**src/rtl/kernel_tap_reader_pkg.sv**
```systemverilog
// Shared constants and types for the kernel tap read path.
// TAPS sizes both the kernel store and one tap sweep.
package cnn_pkg;
    localparam int KERNEL_M   = 3;
    localparam int KADDR_W    = 7;
    localparam int NWIN_W_DEF = 8;
    localparam int TAPS       = KERNEL_M * KERNEL_M;

    typedef enum logic [1:0] {
        IDLE = 2'd0,
        RUN  = 2'd1,
        DONE = 2'd2
    } state_t;
endpackage

```
**src/rtl/kernel_tap_reader_if.sv**
```systemverilog
// Valid/ready tap stream from the kernel reader to the convolution MAC.
interface kernel_tap_reader_if
    import cnn_pkg::*;
#(
    parameter int ADDR_W = KADDR_W
);
    logic              tap_valid;
    logic              tap_ready;
    logic              tap_bit;
    logic [ADDR_W-1:0] tap_idx;
    logic              tap_last;
    logic              win_last;

    modport master (
        output tap_valid, tap_bit, tap_idx, tap_last, win_last,
        input  tap_ready
    );

    modport slave (
        input  tap_valid, tap_bit, tap_idx, tap_last, win_last,
        output tap_ready
    );
endinterface

```
**src/rtl/kernel_tap_reader_tap_out_reg.sv**
```systemverilog
// One-entry valid/ready output register holding the current tap.
// Payload only changes on load, so a stalled tap stays stable.
module tap_out_reg
    import cnn_pkg::*;
#(
    parameter int ADDR_W = KADDR_W
) (
    input  logic              clk,
    input  logic              rstn,
    input  logic              load,
    input  logic              clear,
    input  logic              d_bit,
    input  logic [ADDR_W-1:0] d_idx,
    input  logic              d_last,
    input  logic              d_win_last,
    kernel_tap_reader_if.master tap
);

    always_ff @(posedge clk or negedge rstn) begin
        if (!rstn) begin
            tap.tap_valid <= 1'b0;
            tap.tap_bit   <= 1'b0;
            tap.tap_idx   <= '0;
            tap.tap_last  <= 1'b0;
            tap.win_last  <= 1'b0;
        end else if (clear) begin
            tap.tap_valid <= 1'b0;
            tap.tap_bit   <= 1'b0;
            tap.tap_idx   <= '0;
            tap.tap_last  <= 1'b0;
            tap.win_last  <= 1'b0;
        end else if (load) begin
            tap.tap_valid <= 1'b1;
            tap.tap_bit   <= d_bit;
            tap.tap_idx   <= d_idx;
            tap.tap_last  <= d_last;
            tap.win_last  <= d_win_last;
        end else if (tap.tap_valid && tap.tap_ready) begin
            tap.tap_valid <= 1'b0;
        end
    end

endmodule

```
**src/rtl/kernel_tap_reader.sv**
```systemverilog
// Kernel store read sequencer: sweeps addresses 0..M*M-1 once per window and
// streams each sampled bit to the MAC through a one-entry output register.
//
//  state | meaning
//  IDLE  | waiting for start
//  RUN   | issuing addresses / draining taps until final tap is consumed
//  DONE  | one-cycle done pulse, counters and tap register cleared
module kernel_tap_reader
    import cnn_pkg::*;
#(
    parameter int M      = KERNEL_M,
    parameter int ADDR_W = KADDR_W,
    parameter int NWIN_W = NWIN_W_DEF
) (
    input  logic              clk,
    input  logic              rstn,
    input  logic              start,
    input  logic [NWIN_W-1:0] num_windows,
    output logic [ADDR_W-1:0] k_addr,
    input  logic              k_bit,
    kernel_tap_reader_if.master tap,
    output logic              busy,
    output logic              done
);

    localparam int                NTAPS     = M * M;
    localparam logic [ADDR_W-1:0] LAST_ADDR = ADDR_W'(NTAPS - 1);

    state_t            state_q;
    state_t            state_d;
    logic              issuing_q;
    logic [NWIN_W-1:0] win_cnt_q;
    logic [NWIN_W-1:0] nwin_q;
    logic              load;
    logic              job_start;
    logic              clear;
    logic              consume;
    logic              addr_last;
    logic              win_final;

    assign consume   = tap.tap_valid && tap.tap_ready;
    assign addr_last = (k_addr == LAST_ADDR);
    // Full-width compare; win_cnt never exceeds nwin_q-1 while issuing.
    assign win_final = (win_cnt_q == (nwin_q - NWIN_W'(1)));

    always_ff @(posedge clk or negedge rstn) begin
        if (!rstn) state_q <= IDLE;
        else       state_q <= state_d;
    end

    always_comb begin
        state_d   = state_q;
        load      = 1'b0;
        job_start = 1'b0;
        clear     = 1'b0;
        busy      = (state_q != IDLE);
        done      = 1'b0;
        case (state_q)
            IDLE: begin
                if (start) begin
                    if (num_windows != '0) begin
                        job_start = 1'b1;
                        state_d   = RUN;
                    end else begin
                        state_d   = DONE;
                    end
                end
            end
            RUN: begin
                load = issuing_q && (!tap.tap_valid || tap.tap_ready);
                if (consume && tap.tap_last && tap.win_last) state_d = DONE;
            end
            DONE: begin
                done    = 1'b1;
                clear   = 1'b1;
                state_d = IDLE;
            end
            default: state_d = IDLE;
        endcase
    end

    always_ff @(posedge clk or negedge rstn) begin
        if (!rstn) begin
            k_addr    <= '0;
            win_cnt_q <= '0;
            nwin_q    <= '0;
            issuing_q <= 1'b0;
        end else if (job_start) begin
            k_addr    <= '0;
            win_cnt_q <= '0;
            nwin_q    <= num_windows;
            issuing_q <= 1'b1;
        end else if (load) begin
            if (addr_last) begin
                k_addr    <= '0;
                win_cnt_q <= win_cnt_q + NWIN_W'(1);
                if (win_final) issuing_q <= 1'b0;
            end else begin
                k_addr    <= k_addr + ADDR_W'(1);
            end
        end else if (clear) begin
            k_addr    <= '0;
            win_cnt_q <= '0;
            issuing_q <= 1'b0;
        end
    end

    tap_out_reg #(
        .ADDR_W (ADDR_W)
    ) u_tap_out_reg (
        .clk        (clk),
        .rstn       (rstn),
        .load       (load),
        .clear      (clear),
        .d_bit      (k_bit),
        .d_idx      (k_addr),
        .d_last     (addr_last),
        .d_win_last (win_final),
        .tap        (tap)
    );

endmodule
```
**src/flat_wrapper.sv**
```systemverilog
// flat-port wrapper written by rule: the top's interface ports become plain ports
module kernel_tap_reader_flat import cnn_pkg::*;
#(
    parameter int M      = KERNEL_M,
    parameter int ADDR_W = KADDR_W,
    parameter int NWIN_W = NWIN_W_DEF
)
  (clk, rstn, start, num_windows, k_addr, k_bit, busy, done, tap_tap_valid, tap_tap_bit, tap_tap_idx, tap_tap_last, tap_win_last, tap_tap_ready);
  kernel_tap_reader_if #(.ADDR_W(ADDR_W)) tap_i ();
  input  logic clk;
  input  logic rstn;
  input  logic start;
  input  logic [NWIN_W-1:0] num_windows;
  output logic [ADDR_W-1:0] k_addr;
  input  logic k_bit;
  output logic busy;
  output logic done;
  output wire logic [$bits(tap_i.tap_valid)-1:0] tap_tap_valid;
  output wire logic [$bits(tap_i.tap_bit)-1:0] tap_tap_bit;
  output wire logic [$bits(tap_i.tap_idx)-1:0] tap_tap_idx;
  output wire logic [$bits(tap_i.tap_last)-1:0] tap_tap_last;
  output wire logic [$bits(tap_i.win_last)-1:0] tap_win_last;
  input wire logic [$bits(tap_i.tap_ready)-1:0] tap_tap_ready;
  assign tap_tap_valid = tap_i.tap_valid;
  assign tap_tap_bit = tap_i.tap_bit;
  assign tap_tap_idx = tap_i.tap_idx;
  assign tap_tap_last = tap_i.tap_last;
  assign tap_win_last = tap_i.win_last;
  assign tap_i.tap_ready = tap_tap_ready;
  kernel_tap_reader #(.M(M), .ADDR_W(ADDR_W), .NWIN_W(NWIN_W)) u_core (.clk(clk), .rstn(rstn), .start(start), .num_windows(num_windows), .k_addr(k_addr), .k_bit(k_bit), .tap(tap_i), .busy(busy), .done(done));
endmodule
```
**config.mk**
```make
export PLATFORM = asap7
export DESIGN_NAME = kernel_tap_reader_flat
export DESIGN_NICKNAME = d
export VERILOG_FILES = /design/src/rtl/kernel_tap_reader_pkg.sv /design/src/rtl/kernel_tap_reader_if.sv /design/src/rtl/kernel_tap_reader_tap_out_reg.sv /design/src/rtl/kernel_tap_reader.sv /design/src/flat_wrapper.sv
export SDC_FILE = /design/constraint.sdc
export NUM_CORES = 1
export LEC_CHECK = 0
export ABC_AREA = 0
export BUFFER_PORTS_ARGS = -buffer_cell BUFx4_ASAP7_75t_R
export CAP_MARGIN = 30
export CORE_MARGIN = 0.5
export CORE_UTILIZATION = 60
export CORNER = TC
export DETAILED_ROUTE_END_ITERATION = 8
export MAX_ROUTING_LAYER = M5
export PLACE_DENSITY = 0.85
export REMOVE_ABC_BUFFERS = 1
export SYNTH_ARGS = -nofsm -noshare
export SYNTH_HDL_FRONTEND = slang
export SYNTH_SLANG_ARGS = --single-unit
export TNS_END_PERCENT = 10
```
**constraint.sdc**
```tcl
# times in ps, capacitances in fF
create_clock -name clk -period 470 [get_ports clk]
set_clock_uncertainty 15 [all_clocks]
set_input_delay 47 -clock clk [delete_from_list [all_inputs] [get_ports clk]]
set_output_delay 47 -clock clk [all_outputs]
set_load 5 [all_outputs]
```
==> key figures, run 1 <==
Yosys
  – Seq cells post-synth: 37
  – Area leader, netlist: DFFASRHQNx1
  – Synth top cells by count: DFFASRHQNx1, INVx1, NAND2x1
  – Synth Area per Inst: 0.147 µm²
  – Top_reg_cell synth: DFFASRHQNx1
  – Synth top area cells: DFFASRHQNx1, NAND2x1, XNOR2x2
  – Async set-reset flop share out of synthesis: 1.00
  – Count leader, synth: DFFASRHQNx1
  – Synthesis Warnings: 1
  – Register area share after synthesis: 0.472
  – Synth Instances: between 200 and 250
  – Mapped Area: about 30 µm²
  – Area fraction of the dominant cell type after synthesis: 0.472
  – Unique cell type count in the Yosys netlist: 32

Timing
  – Fmax: between 2 and 3 GHz
  – Pins Over Slew Limit: 0
  – Min Hold Slack: just under 4 ps
  – Crit share post-route: 0.772
  – Final worst path period need: 363 ps
  – Relative slew slack: 0.674
  – Final hold vios: 0
  – Final setup vio count: 0
  – Worst Tran Pin Value: 104 ps
  – Unrepaired setup endpoints after global routing: false
  – Setup tns final: 0 ps

Worst setup path
  – Worst setup EP type: flip-flop
  – R2R cell count: 7
  – Critical-path maximum fanout: 13
  – Reg-to-Reg Start: u_core.state_q[1]$_DFFE_PN0P_
  – R2r endpoint: u_core.win_cnt_q[7]$_DFFE_PN0P_
  – FF-to-FF setup slack: 107 ps
  – Startpoint Class: flip-flop
  – WP data required: 495 ps
  – Critical path class: flip-flop to flip-flop
  – CP arrival: 388 ps

Global route
  – Global Route Usage Sum: 0.129
  – Busiest grt layer: M2
  – First-pass GRT wire length: roughly 830 µm
  – Grt M2 use: 0.225
  – Vias in the first global route: 1905
  – GR Util M3: 0.201
  – Total global routing overflow: 0
  – Largest net degree at the start of global routing: 38
  – M4 Usage GRT: 0.0271

Clock tree
  – Clk Latency, worst-skew pair: 52 ps
  – Clk pin slew, worst setup/hold paths: 33 ps
  – Num Clock Sinks: 37
  – CTS tree: built
  – Post_cts resized: 0
  – H-Tree Depth: 2
  – Post-CTS setup repair buffer count: 0
  – Worst-case clock buffer depth: 2
  – CTS Hold Bufs: 1
  – Clk root buf: BUFx2
  – Clock buffer count from CTS: 5

Power
  – Leak: 0.0257 µW
  – Tot Pwr: approximately 400 µW
  – Worst IR drop on VDD: 2.09 mV
  – Pwr Density: 11300 mW/mm²

Floorplan
  – Core Box Area: 47.0 µm²
  – Die width: between 8 and 9 µm
  – Die Ht: 8.04 µm
  – Num rows: 25
  – Starting density of the core: 0.633
  – Die area: 64.6 µm²
  – I/O pins: 33

Status
  – Status: complete, no violations

Routing
  – Drc violations: 0
  – Starting DRT DRC Count: 24
  – Via count: 2079
  – Via density: between 6 and 7
  – First-pass DRT Iterations: 3
  – Wirelength per Cell: between 1 and 1.5 µm
  – Final WL: 481 µm
  – DRT antenna net count: 0

Worst hold path
  – Hold Path Class: input port to asynchronous set/reset pin

Finish
  – Share of layout cells above drive strength 1: 0.280
  – Inserted Diodes: 0
  – Layout area overhead: 22.1%
  – Post-layout nets: 288

Placed design
  – Routability cong.: around 0.54
  – HPWL after DPL: 357 µm
  – IO buf count: 32

Job
  – Max-Cap Viols: 0
-- layout make-up --
type	instances	area, µm²
clock buffer	7	0.612
fill	244	10.7
inverter	29	1.28
multi-input combinational	129	13.7
sequential	37	14.0
tap	50	1.46
tie	37	1.62
timing repair buffer	36	3.59
-- per-layer routing --
layer,wire (µm),vias to the layer above
M1,-,797
M2,172,1112
M5,15,0
M4,43,29
M3,250,141
M7,0,-
M6,0,0
-- where the power goes --
group	internal, µW	switching [µW]
Clock	20.0	28.6
Sequential	118	39.6
Combinational	101	103
-- per-stage QoR --
stage	setup slack (ps)	area, µm²	std cells	utilization
final	107	36.3	325	0.772
after detailed placement	115	35.5	316	0.756
after global routing	96.9	36.3	325	0.772
after floorplan	98.4	30.6	232	-
after global placement	120	35.5	316	0.756
after CTS	111	36.2	324	0.771
-- registers in the layout, summed over array words and instances (netlist names) --
signal	cells
u_core.state_q	2
u_core.nwin_q	8
u_core.u_tap_out_reg.tap.tap_valid	1
u_core.u_tap_out_reg.tap.tap_last	1
u_core.k_addr	7
u_core.u_tap_out_reg.tap.win_last	1
u_core.u_tap_out_reg.tap.tap_bit	1
u_core.win_cnt_q	8
u_core.u_tap_out_reg.tap.tap_idx	7
u_core.issuing_q	1
-- critical path: stages, from the launching register on --
cell and delay (ps):
DFFASRHQNx1 80, INVx1 30, OR4x1 31, BUFx3 40, NOR2x1 44, OR4x1 51, XOR2x2 36, AND2x2 19
-- worst max-delay path by stage --
| stage | startpoint | endpoint | slack [ps] |
|---|---|---|---|
| 6_report | u_core.state_q[1]$_DFFE_PN0P_ | u_core.win_cnt_q[7]$_DFFE_PN0P_ | 107 |
| 5_1_grt | u_core.state_q[1]$_DFFE_PN0P_ | u_core.win_cnt_q[7]$_DFFE_PN0P_ | 97 |
| 4_1_cts | u_core.state_q[1]$_DFFE_PN0P_ | u_core.win_cnt_q[7]$_DFFE_PN0P_ | 111 |
| 3_5_place_dp | u_core.state_q[1]$_DFFE_PN0P_ | u_core.win_cnt_q[7]$_DFFE_PN0P_ | 115 |
| 3_3_place_gp | u_core.state_q[1]$_DFFE_PN0P_ | u_core.win_cnt_q[7]$_DFFE_PN0P_ | 120 |
| 2_1_floorplan | u_core.state_q[1]$_DFFE_PN0P_ | u_core.win_cnt_q[7]$_DFFE_PN0P_ | 98 |
-- cell families (layout without fill, tap and decap cells) --
kind of cell / Yosys count / in the layout / synth area share
other cells: 1 / 37 / 0.00147
xor+xnor: 11 / 11 / 0.0593
buf+inv: 36 / 72 / 0.0657
flops: 37 / 37 / 0.472
simple gates: 74 / 74 / 0.236
compound gates: 44 / 44 / 0.166
-- placed cells by master, fill, tap and decap left out, drive strengths merged, types with 7 or more instances in the layout --
master,netlist,routed
BUF,7,43
DFFASRHQN,37,37
TIEHI,1,37
INV,29,29
NAND2,22,22
AND3,14,14
OR4,12,12
OA21,12,12
AO21,10,10
XNOR2,9,9
OR3,8,8
OAI22,7,7
Note: power is estimated with default switching activity, not from simulation.
==> inputs of run 2 (changes only) <==
--- a/config.mk
+++ b/config.mk
@@ -5,15 +5,15 @@
 export SDC_FILE = /design/constraint.sdc
 export NUM_CORES = 1
 export LEC_CHECK = 0
-export ABC_AREA = 0
+export ABC_AREA = 1
 export BUFFER_PORTS_ARGS = -buffer_cell BUFx4_ASAP7_75t_R
 export CAP_MARGIN = 30
 export CORE_MARGIN = 0.5
-export CORE_UTILIZATION = 60
+export CORE_UTILIZATION = 58
 export CORNER = TC
 export DETAILED_ROUTE_END_ITERATION = 8
 export MAX_ROUTING_LAYER = M5
-export PLACE_DENSITY = 0.85
+export PLACE_DENSITY = 0.82
 export REMOVE_ABC_BUFFERS = 1
 export SYNTH_ARGS = -nofsm -noshare
 export SYNTH_HDL_FRONTEND = slang
==> constraint.sdc (replaced) <==
# times in ps, capacitances in fF
create_clock -name clk -period 350 [get_ports clk]
set_clock_uncertainty 15 [all_clocks]
set_input_delay 35 -clock clk [delete_from_list [all_inputs] [get_ports clk]]
set_output_delay 35 -clock clk [all_outputs]
set_load 5 [all_outputs]
==> run 2 against run 1 <==
  * Total power decreased by 62%
  * Synthesized area increased by 10%
  * Via count increased by 9.4%
  * Sequential cell count unchanged
  * Core utilization decreased by 2.3 points
  * Die area increased by 12%
  * Register-to-register slack got worse by 78 ps
  * Sequential power decreased by 50%
  * Design area increased by 12%
  * Critical path depth increased by 1
  * Synthesized cell count increased by 20%
  * Count of clock-buffer cells in the layout decreased by 2
==> key figures, run 2 <==
Global route
  – First-pass GRT wire length: 922 µm (was 826 µm)
  – Total global routing overflow: 0 (unchanged)
  – Vias in the first global route: 2138 (was 1905)
  – Largest net degree at the start of global routing: 38 (unchanged)
  – Global Route Usage Sum: 0.135 (was 0.129)

Worst hold path
  – Hold Path Class: input port to flip-flop (was input port to asynchronous set/reset pin)
  – HP Start: k_bit

Floorplan
  – I/O pins: 33 (unchanged)
  – Die area: 72.5 µm² (was 64.6 µm²)
  – Die width: 8.51 µm (was 8.04 µm)
  – Starting density of the core: 0.603 (was 0.633)
  – Num rows: 27 (was 25)
  – Core Box Area: 54.3 µm² (was 47.0 µm²)
  – Die Ht: 8.51 µm (was 8.04 µm)

Power
  – Tot Pwr: 157 µW (was 410 µW)
  – Worst IR drop on VDD: 1.15 mV (was 2.09 mV)
  – Pwr Density: 3870 mW/mm² (was 11300 mW/mm²)
  – Leak: 0.0368 µW (was 0.0257 µW)

Worst setup path
  – CP arrival: 347 ps (was 388 ps)
  – Worst setup startpoint: u_core.state_q[0]$_DFFE_PN0P_ (was u_core.state_q[1]$_DFFE_PN0P_)
  – Critical path class: flip-flop to flip-flop (unchanged)
  – Worst setup EP type: flip-flop (unchanged)
  – Critical-path maximum fanout: 19 (was 13)
  – Startpoint Class: flip-flop (unchanged)
  – Reg-to-Reg Start: u_core.state_q[0]$_DFFE_PN0P_ (was u_core.state_q[1]$_DFFE_PN0P_)
  – WP data required: 376 ps (was 495 ps)

Clock tree
  – H-Tree Depth: 2 (unchanged)
  – Clk Latency, worst-skew pair: 55 ps (was 52 ps)
  – Worst-case clock buffer depth: 2 (unchanged)
  – Post_cts resized: 0 (unchanged)
  – Clk root buf: BUFx2 (unchanged)
  – CTS tree: built (unchanged)
  – Num Clock Sinks: 37 (unchanged)
  – Clk pin slew, worst setup/hold paths: 40 ps (was 33 ps)
  – Clock buffer count from CTS: 5 (unchanged)

Timing
  – Pins Over Slew Limit: 0 (unchanged)
  – Final setup vio count: 0 (unchanged)
  – Relative slew slack: 0.518 (was 0.674)
  – Final worst path period need: 321 ps (was 363 ps)
  – Unrepaired setup endpoints after global routing: false (unchanged)
  – Setup tns final: 0 ps (unchanged)
  – Final hold vios: 0 (unchanged)
  – Worst Tran Pin Value: 154 ps (was 104 ps)
  – Crit share post-route: 0.918 (was 0.772)
  – Fmax: 3.11 GHz (was 2.76 GHz)
  – Final setup margin: 28.7 ps (was 107 ps)

Routing
  – DRT antenna net count: 0 (unchanged)
  – Starting DRT DRC Count: 43 (was 24)
  – Final WL: 542 µm (was 481 µm)
  – Via density: 5.91 (was 6.40)
  – Via count: 2274 (was 2079)
  – Wirelength per Cell: 1.41 µm (was 1.48 µm)
  – First-pass DRT Iterations: 2 (was 3)
  – Drc violations: 0 (unchanged)

Finish
  – Inserted Diodes: 0 (unchanged)
  – Post-layout nets: 343 (was 288)
  – Layout area overhead: 24.3% (was 22.1%)
  – Share of layout cells above drive strength 1: 0.296 (was 0.280)
  – Commonest non-fill, non-tap cells in the layout: INVx1, DFFASRHQNx1, TIEHIx1 (was DFFASRHQNx1, TIEHIx1, BUFx4)
  – Largest regs: u_core.nwin_q x8, u_core.win_cnt_q x8 (unchanged)
  – Most common cell after layout, fill and taps aside: INVx1

Yosys
  – Synth top cells by count: INVx1, DFFASRHQNx1, NOR2x1 (was DFFASRHQNx1, INVx1, NAND2x1)
  – Synth top area cells: DFFASRHQNx1, NOR2x1, INVx1 (was DFFASRHQNx1, NAND2x1, XNOR2x2)
  – Register area share after synthesis: 0.428 (was 0.472)
  – Unique cell type count in the Yosys netlist: 30 (was 32)
  – Area leader, netlist: DFFASRHQNx1 (unchanged)
  – Area fraction of the dominant cell type after synthesis: 0.428 (was 0.472)
  – Count leader, synth: INVx1 (was DFFASRHQNx1)
  – Top_reg_cell synth: DFFASRHQNx1 (unchanged)
  – Mapped Area: 32.7 µm² (was 29.7 µm²)
  – Synthesis Warnings: 1 (unchanged)
  – Seq cells post-synth: 37 (unchanged)
  – Async set-reset flop share out of synthesis: 1.00 (unchanged)
  – Synth Instances: 243 (was 203)
  – Synth Area per Inst: 0.135 µm² (was 0.147 µm²)

Placed design
  – Pre-CTS worst setup slack: 16.3 ps (was 115 ps)
  – IO buf count: 32 (unchanged)
  – Routability cong.: 0.551 (was 0.539)
  – HPWL after DPL: 413 µm (was 357 µm)

Job
  – Max-Cap Viols: 0 (unchanged)

Status
  – Status: complete, no violations (unchanged)
-- run 2: cell count changes after synthesis, moves of 6 or more --
cell     before  now
AND3x1       12    6
XOR2x2        2   11
XNOR2x2       9    0
OAI22x1       7    0
AND2x2        3   11
OR4x1        12    1
AO22x1        0    8
AO21x1       10   19
INVx1        28   44
NOR2x1        6   29
OA21x2       12    3
-- run 2: final cells by class --
| class | instances | area [µm²] |
|---|---|---|
| Tap cell | 54 | 1.57 |
| Inverter | 50 | 2.30 |
| Clock inverter | 3 | 0.262 |
| Fill cell | 281 | 13.6 |
| Sequential cell | 37 | 14.0 |
| Timing Repair Buffer | 49 | 4.61 |
| Clock buffer | 5 | 0.365 |
| Tie cell | 37 | 1.62 |
| Multi-Input combinational cell | 150 | 15.9 |
-- run 2: report_power, final --
group	total (µW)	internal (µW)	switching [µW]
registers	78.9	78.9	0
logic	12.4	4.89	7.50
clock network	66.1	19.1	47.0
total	157	103	54.5
-- run 2: critical path, stage by stage, from the launching register on --
cell	delay [ps]
DFFASRHQNx1	78
INVx1	27
AND3x1	35
BUFx3	36
AND2x2	29
NOR2x2	19
BUFx3	26
AOI22x1	15
AND2x4	23
-- run 2: kinds of logic (layout without fill, tap and decap cells) --
logic type                after synthesis  after routing  synth area share
AOI/OAI and AO/OA                      54             54             0.178
xor gates and xnor gates               11             11            0.0539
buffers and inverters                  55            107            0.0837
DFF                                    37             37             0.428
other                                   1             37           0.00134
and+or+nand+nor                        85             85             0.255
-- run 2: layer usage --
layer | wire length (µm) | track usage
M2 | 210 | 0.256
M3 | 262 | 0.202
M4 | 52 | 0.0245
M5 | 17 | 0.0275
M6 | 0 | -
M7 | 0 | -
-- run 2: worst paths after layout --
path / cells after the start / slack, ps / to
max in group asynchronous: 3 / 260 / u_core.k_addr[4]$_DFFE_PN0P_
setup reg to reg: 8 / 29 / u_core.win_cnt_q[3]$_DFFE_PN0P_
hold / removal: 3 / 2 / u_core.u_tap_out_reg.tap.tap_bit$_DFFE_PN0P_
min in group asynchronous: 3 / 24 / u_core.nwin_q[7]$_DFFE_PN0P_
hold reg to reg: 1 / 47 / u_core.k_addr[5]$_DFFE_PN0P_
setup / recovery: 8 / 29 / u_core.win_cnt_q[3]$_DFFE_PN0P_
-- run 2: repair_timing --
| action | in CTS | in global routing |
|---|---|---|
| hold buffers | 10 | 0 |
| setup endpoints to repair | 0 | 2 |
| endpoints found under the hold margin | 45 | 0 |
| setup buffers | 0 | 4 |
-- run 2: stage by stage --
step                      hold WS, ps  std cells  cell area (µm²)  utilization
after global placement           40.8        363             39.0        0.718
after detailed placement         40.7        363             39.0        0.718
after global routing            0.257        385             40.7        0.749
after CTS                       0.914        381             40.3        0.743
after floorplan                 -1.16        274             33.9            -
final                            2.12        385             40.7        0.749
==> inputs of run 3 (changes only) <==
--- a/config.mk
+++ b/config.mk
@@ -9,11 +9,11 @@
 export BUFFER_PORTS_ARGS = -buffer_cell BUFx4_ASAP7_75t_R
 export CAP_MARGIN = 30
 export CORE_MARGIN = 0.5
-export CORE_UTILIZATION = 58
+export CORE_UTILIZATION = 55
 export CORNER = TC
 export DETAILED_ROUTE_END_ITERATION = 8
 export MAX_ROUTING_LAYER = M5
-export PLACE_DENSITY = 0.82
+export PLACE_DENSITY = 0.79
 export REMOVE_ABC_BUFFERS = 1
 export SYNTH_ARGS = -nofsm -noshare
 export SYNTH_HDL_FRONTEND = slang
==> run 3 against run 2 <==
  * Global-route usage shrank 1.8 points
  * Count of clock-buffer cells in the layout is the same
  * Clock power shrank 2%
  * Sequential power is essentially flat
  * Combinational power is essentially flat
  * Total power shrank 0.65%
  * Sequential cell count is the same
  * Via count shrank 1.5%
  * Critical path depth grew 2
  * Core utilization shrank 5.1 points
  * Cell count shrank 0.26%
  * First-iteration DRC count grew 28%
  * Largest cell class unchanged
  * Largest power group unchanged
==> key figures, run 3 (same netlist as run 2, synthesis figures left out) <==
Floorplan
  – Num rows: 28 (was 27)
  – Die area: 76.0 µm² (was 72.5 µm²)
  – Core Box Area: 58.0 µm² (was 54.3 µm²)
  – Starting density of the core: 0.565 (was 0.603)
  – Die Ht: 8.72 µm (was 8.51 µm)
  – Die width: 8.72 µm (was 8.51 µm)
  – I/O pins: 33 (unchanged)

Power
  – Tot Pwr: 156 µW (was 157 µW)
  – Switching share of power: 0.342 (was 0.346)
  – Pwr Density: 3860 mW/mm² (was 3870 mW/mm²)
  – P_sw: 53.5 µW (was 54.5 µW)
  – Pint: 103 µW (about the same)
  – Power share of the combinational group: 0.079 (about the same)
  – Flop pwr share: 0.505 (was 0.501)
  – Leak: 0.0362 µW (was 0.0368 µW)
  – Worst IR drop on VDD: 1.70 mV (was 1.15 mV)
  – Clock power share: 0.416 (was 0.420)

Finish
  – Post-layout nets: 340 (was 343)
  – Most common cell after layout, fill and taps aside: INVx1 (unchanged)
  – Final std cells w/o fill: 384 (was 385)
  – Share of layout cells above drive strength 1: 0.290 (was 0.296)
  – Layout area overhead: 23.6% (was 24.3%)
  – Commonest non-fill, non-tap cells in the layout: INVx1, DFFASRHQNx1, TIEHIx1 (unchanged)
  – Inserted Diodes: 0 (unchanged)
  – Largest regs: u_core.nwin_q x8, u_core.win_cnt_q x8 (unchanged)

Timing
  – Final hold vios: 0 (unchanged)
  – Min Hold Slack: 1.59 ps (was 2.12 ps)
  – Relative slew slack: 0.508 (was 0.518)
  – Fmax: 2.98 GHz (was 3.11 GHz)
  – Final setup vio count: 0 (unchanged)
  – Final worst path period need: 335 ps (was 321 ps)
  – Crit share post-route: 0.958 (was 0.918)
  – Final setup margin: 14.7 ps (was 28.7 ps)
  – Worst Tran Pin Value: 158 ps (was 154 ps)
  – Pins Over Slew Limit: 0 (unchanged)
  – Unrepaired setup endpoints after global routing: false (unchanged)

Worst setup path
  – Critical-path maximum fanout: 14 (was 19)
  – Critical path class: flip-flop to flip-flop (unchanged)
  – CP arrival: 364 ps (was 347 ps)
  – WP data required: 379 ps (was 376 ps)
  – Worst setup EP type: flip-flop (unchanged)
  – Startpoint Class: flip-flop (unchanged)

Clock tree
  – Clk pin slew, worst setup/hold paths: 38 ps (was 40 ps)
  – Clk Latency, worst-skew pair: 55 ps (about the same)
  – Clock buffer count from CTS: 5 (unchanged)
  – Worst-case clock buffer depth: 2 (unchanged)
  – Clk root buf: BUFx2 (unchanged)
  – Post_cts resized: 0 (unchanged)
  – H-Tree Depth: 2 (unchanged)
  – CTS tree: built (unchanged)
  – Num Clock Sinks: 37 (unchanged)

Job
  – Max-Cap Viols: 0 (unchanged)

Global route
  – Vias in the first global route: 2020 (was 2138)
  – Largest net degree at the start of global routing: 38 (unchanged)
  – GR Util M3: 0.172 (was 0.202)
  – Total global routing overflow: 0 (unchanged)
  – Grt M2 use: 0.218 (was 0.256)
  – Global Route Usage Sum: 0.117 (was 0.135)
  – M4 Usage GRT: 0.0264 (was 0.0245)
  – Busiest grt layer: M2 (unchanged)
  – First-pass GRT wire length: 883 µm (was 922 µm)

Placed design
  – Placed cells: 365 (was 363)
  – Pre-CTS worst setup slack: 13.9 ps (was 16.3 ps)
  – IO buf count: 32 (unchanged)
  – Routability cong.: 0.535 (was 0.551)
  – HPWL after DPL: 398 µm (was 413 µm)

Status
  – Status: complete, no violations (unchanged)

Routing
  – Drc violations: 0 (unchanged)
  – Starting DRT DRC Count: 55 (was 43)
  – Wirelength per Cell: 1.34 µm (was 1.41 µm)
  – Final WL: 513 µm (was 542 µm)
  – First-pass DRT Iterations: 2 (unchanged)
  – Via density: 5.83 (was 5.91)
  – DRT antenna net count: 0 (unchanged)
  – Via count: 2239 (was 2274)

Worst hold path
  – Hold Path Class: input port to flip-flop (unchanged)
==> run 3: cell count changes in the layout (fill, tap and decap cells not counted), sizes merged <==
cell | previous run | this run
BUF | 54 | 51
==> run 3: worst paths after layout <==
check	startpoint	endpoint	slack, ps	cells after the start
worst max-delay path	u_core.u_tap_out_reg.tap.tap_valid$_DFFE_PN0P_	u_core.win_cnt_q[3]$_DFFE_PN0P_	15	10
max in group asynchronous	rstn	u_core.nwin_q[4]$_DFFE_PN0P_	260	3
worst min-delay path	num_windows[5]	u_core.nwin_q[5]$_DFFE_PN0P_	2	4
min in group asynchronous	rstn	u_core.u_tap_out_reg.tap.tap_idx[2]$_DFFE_PN0P_	23	3
worst max register to register	u_core.u_tap_out_reg.tap.tap_valid$_DFFE_PN0P_	u_core.win_cnt_q[3]$_DFFE_PN0P_	15	10
worst min register to register	u_core.k_addr[5]$_DFFE_PN0P_	u_core.k_addr[5]$_DFFE_PN0P_	45	1
==> run 3: final cells by class <==
class | count | area [µm²]
Fill cell | 305 | 17.5
Clock buffer | 5 | 0.365
Sequential cell | 37 | 14.0
Inverter | 50 | 2.30
Tie cell | 37 | 1.62
Timing Repair Buffer | 46 | 4.34
Multi-Input combinational cell | 150 | 15.9
Tap cell | 56 | 1.63
Clock inverter | 3 | 0.262
==> run 3: power by group through the flow <==
stage,clock network (µW),registers [µW],logic [µW]
detailed placement,0,82.1,10.5
global placement,0,82.1,10.4
finish,65.1,79.0,12.4
global route,68.2,78.9,13.2
floorplan,0,82.1,3.87
CTS,65.9,79.0,12.3
==> run 3: metal layers <==
metal  wire length (µm)  vias up
M7                    0        -
M6                    0        0
M5                   14        0
M4                   44       26
M3                  248      112
M2                  206     1206
M1                    -      895
==> run 3: timing repair <==
item,in CTS,in global routing
hold buffers,10,0
hold endpoints to repair,45,0
endpoints found under the setup margin,0,1
setup buffers,0,1
==> run 3: stage by stage <==
stage / cell area (µm²) / TNS [ps] / utilization
CTS: 40.4 / 0 / 0.697
finish: 40.5 / 0 / 0.698
floorplan: 33.9 / -266 / -
global placement: 39.0 / 0 / 0.674
detailed placement: 39.0 / 0 / 0.674
global route: 40.5 / 0 / 0.698
==> run 3: worst max-delay path: stages, from the launching register on <==
cell and delay (ps):
DFFASRHQNx1 69, NOR2x1 21, NOR2x1 12, AND3x1 30, NOR2x1 20, NAND2x2 32, INVx4 16, NOR2x2 35
INVx1 31, OAI21x1 19, AND2x4 20
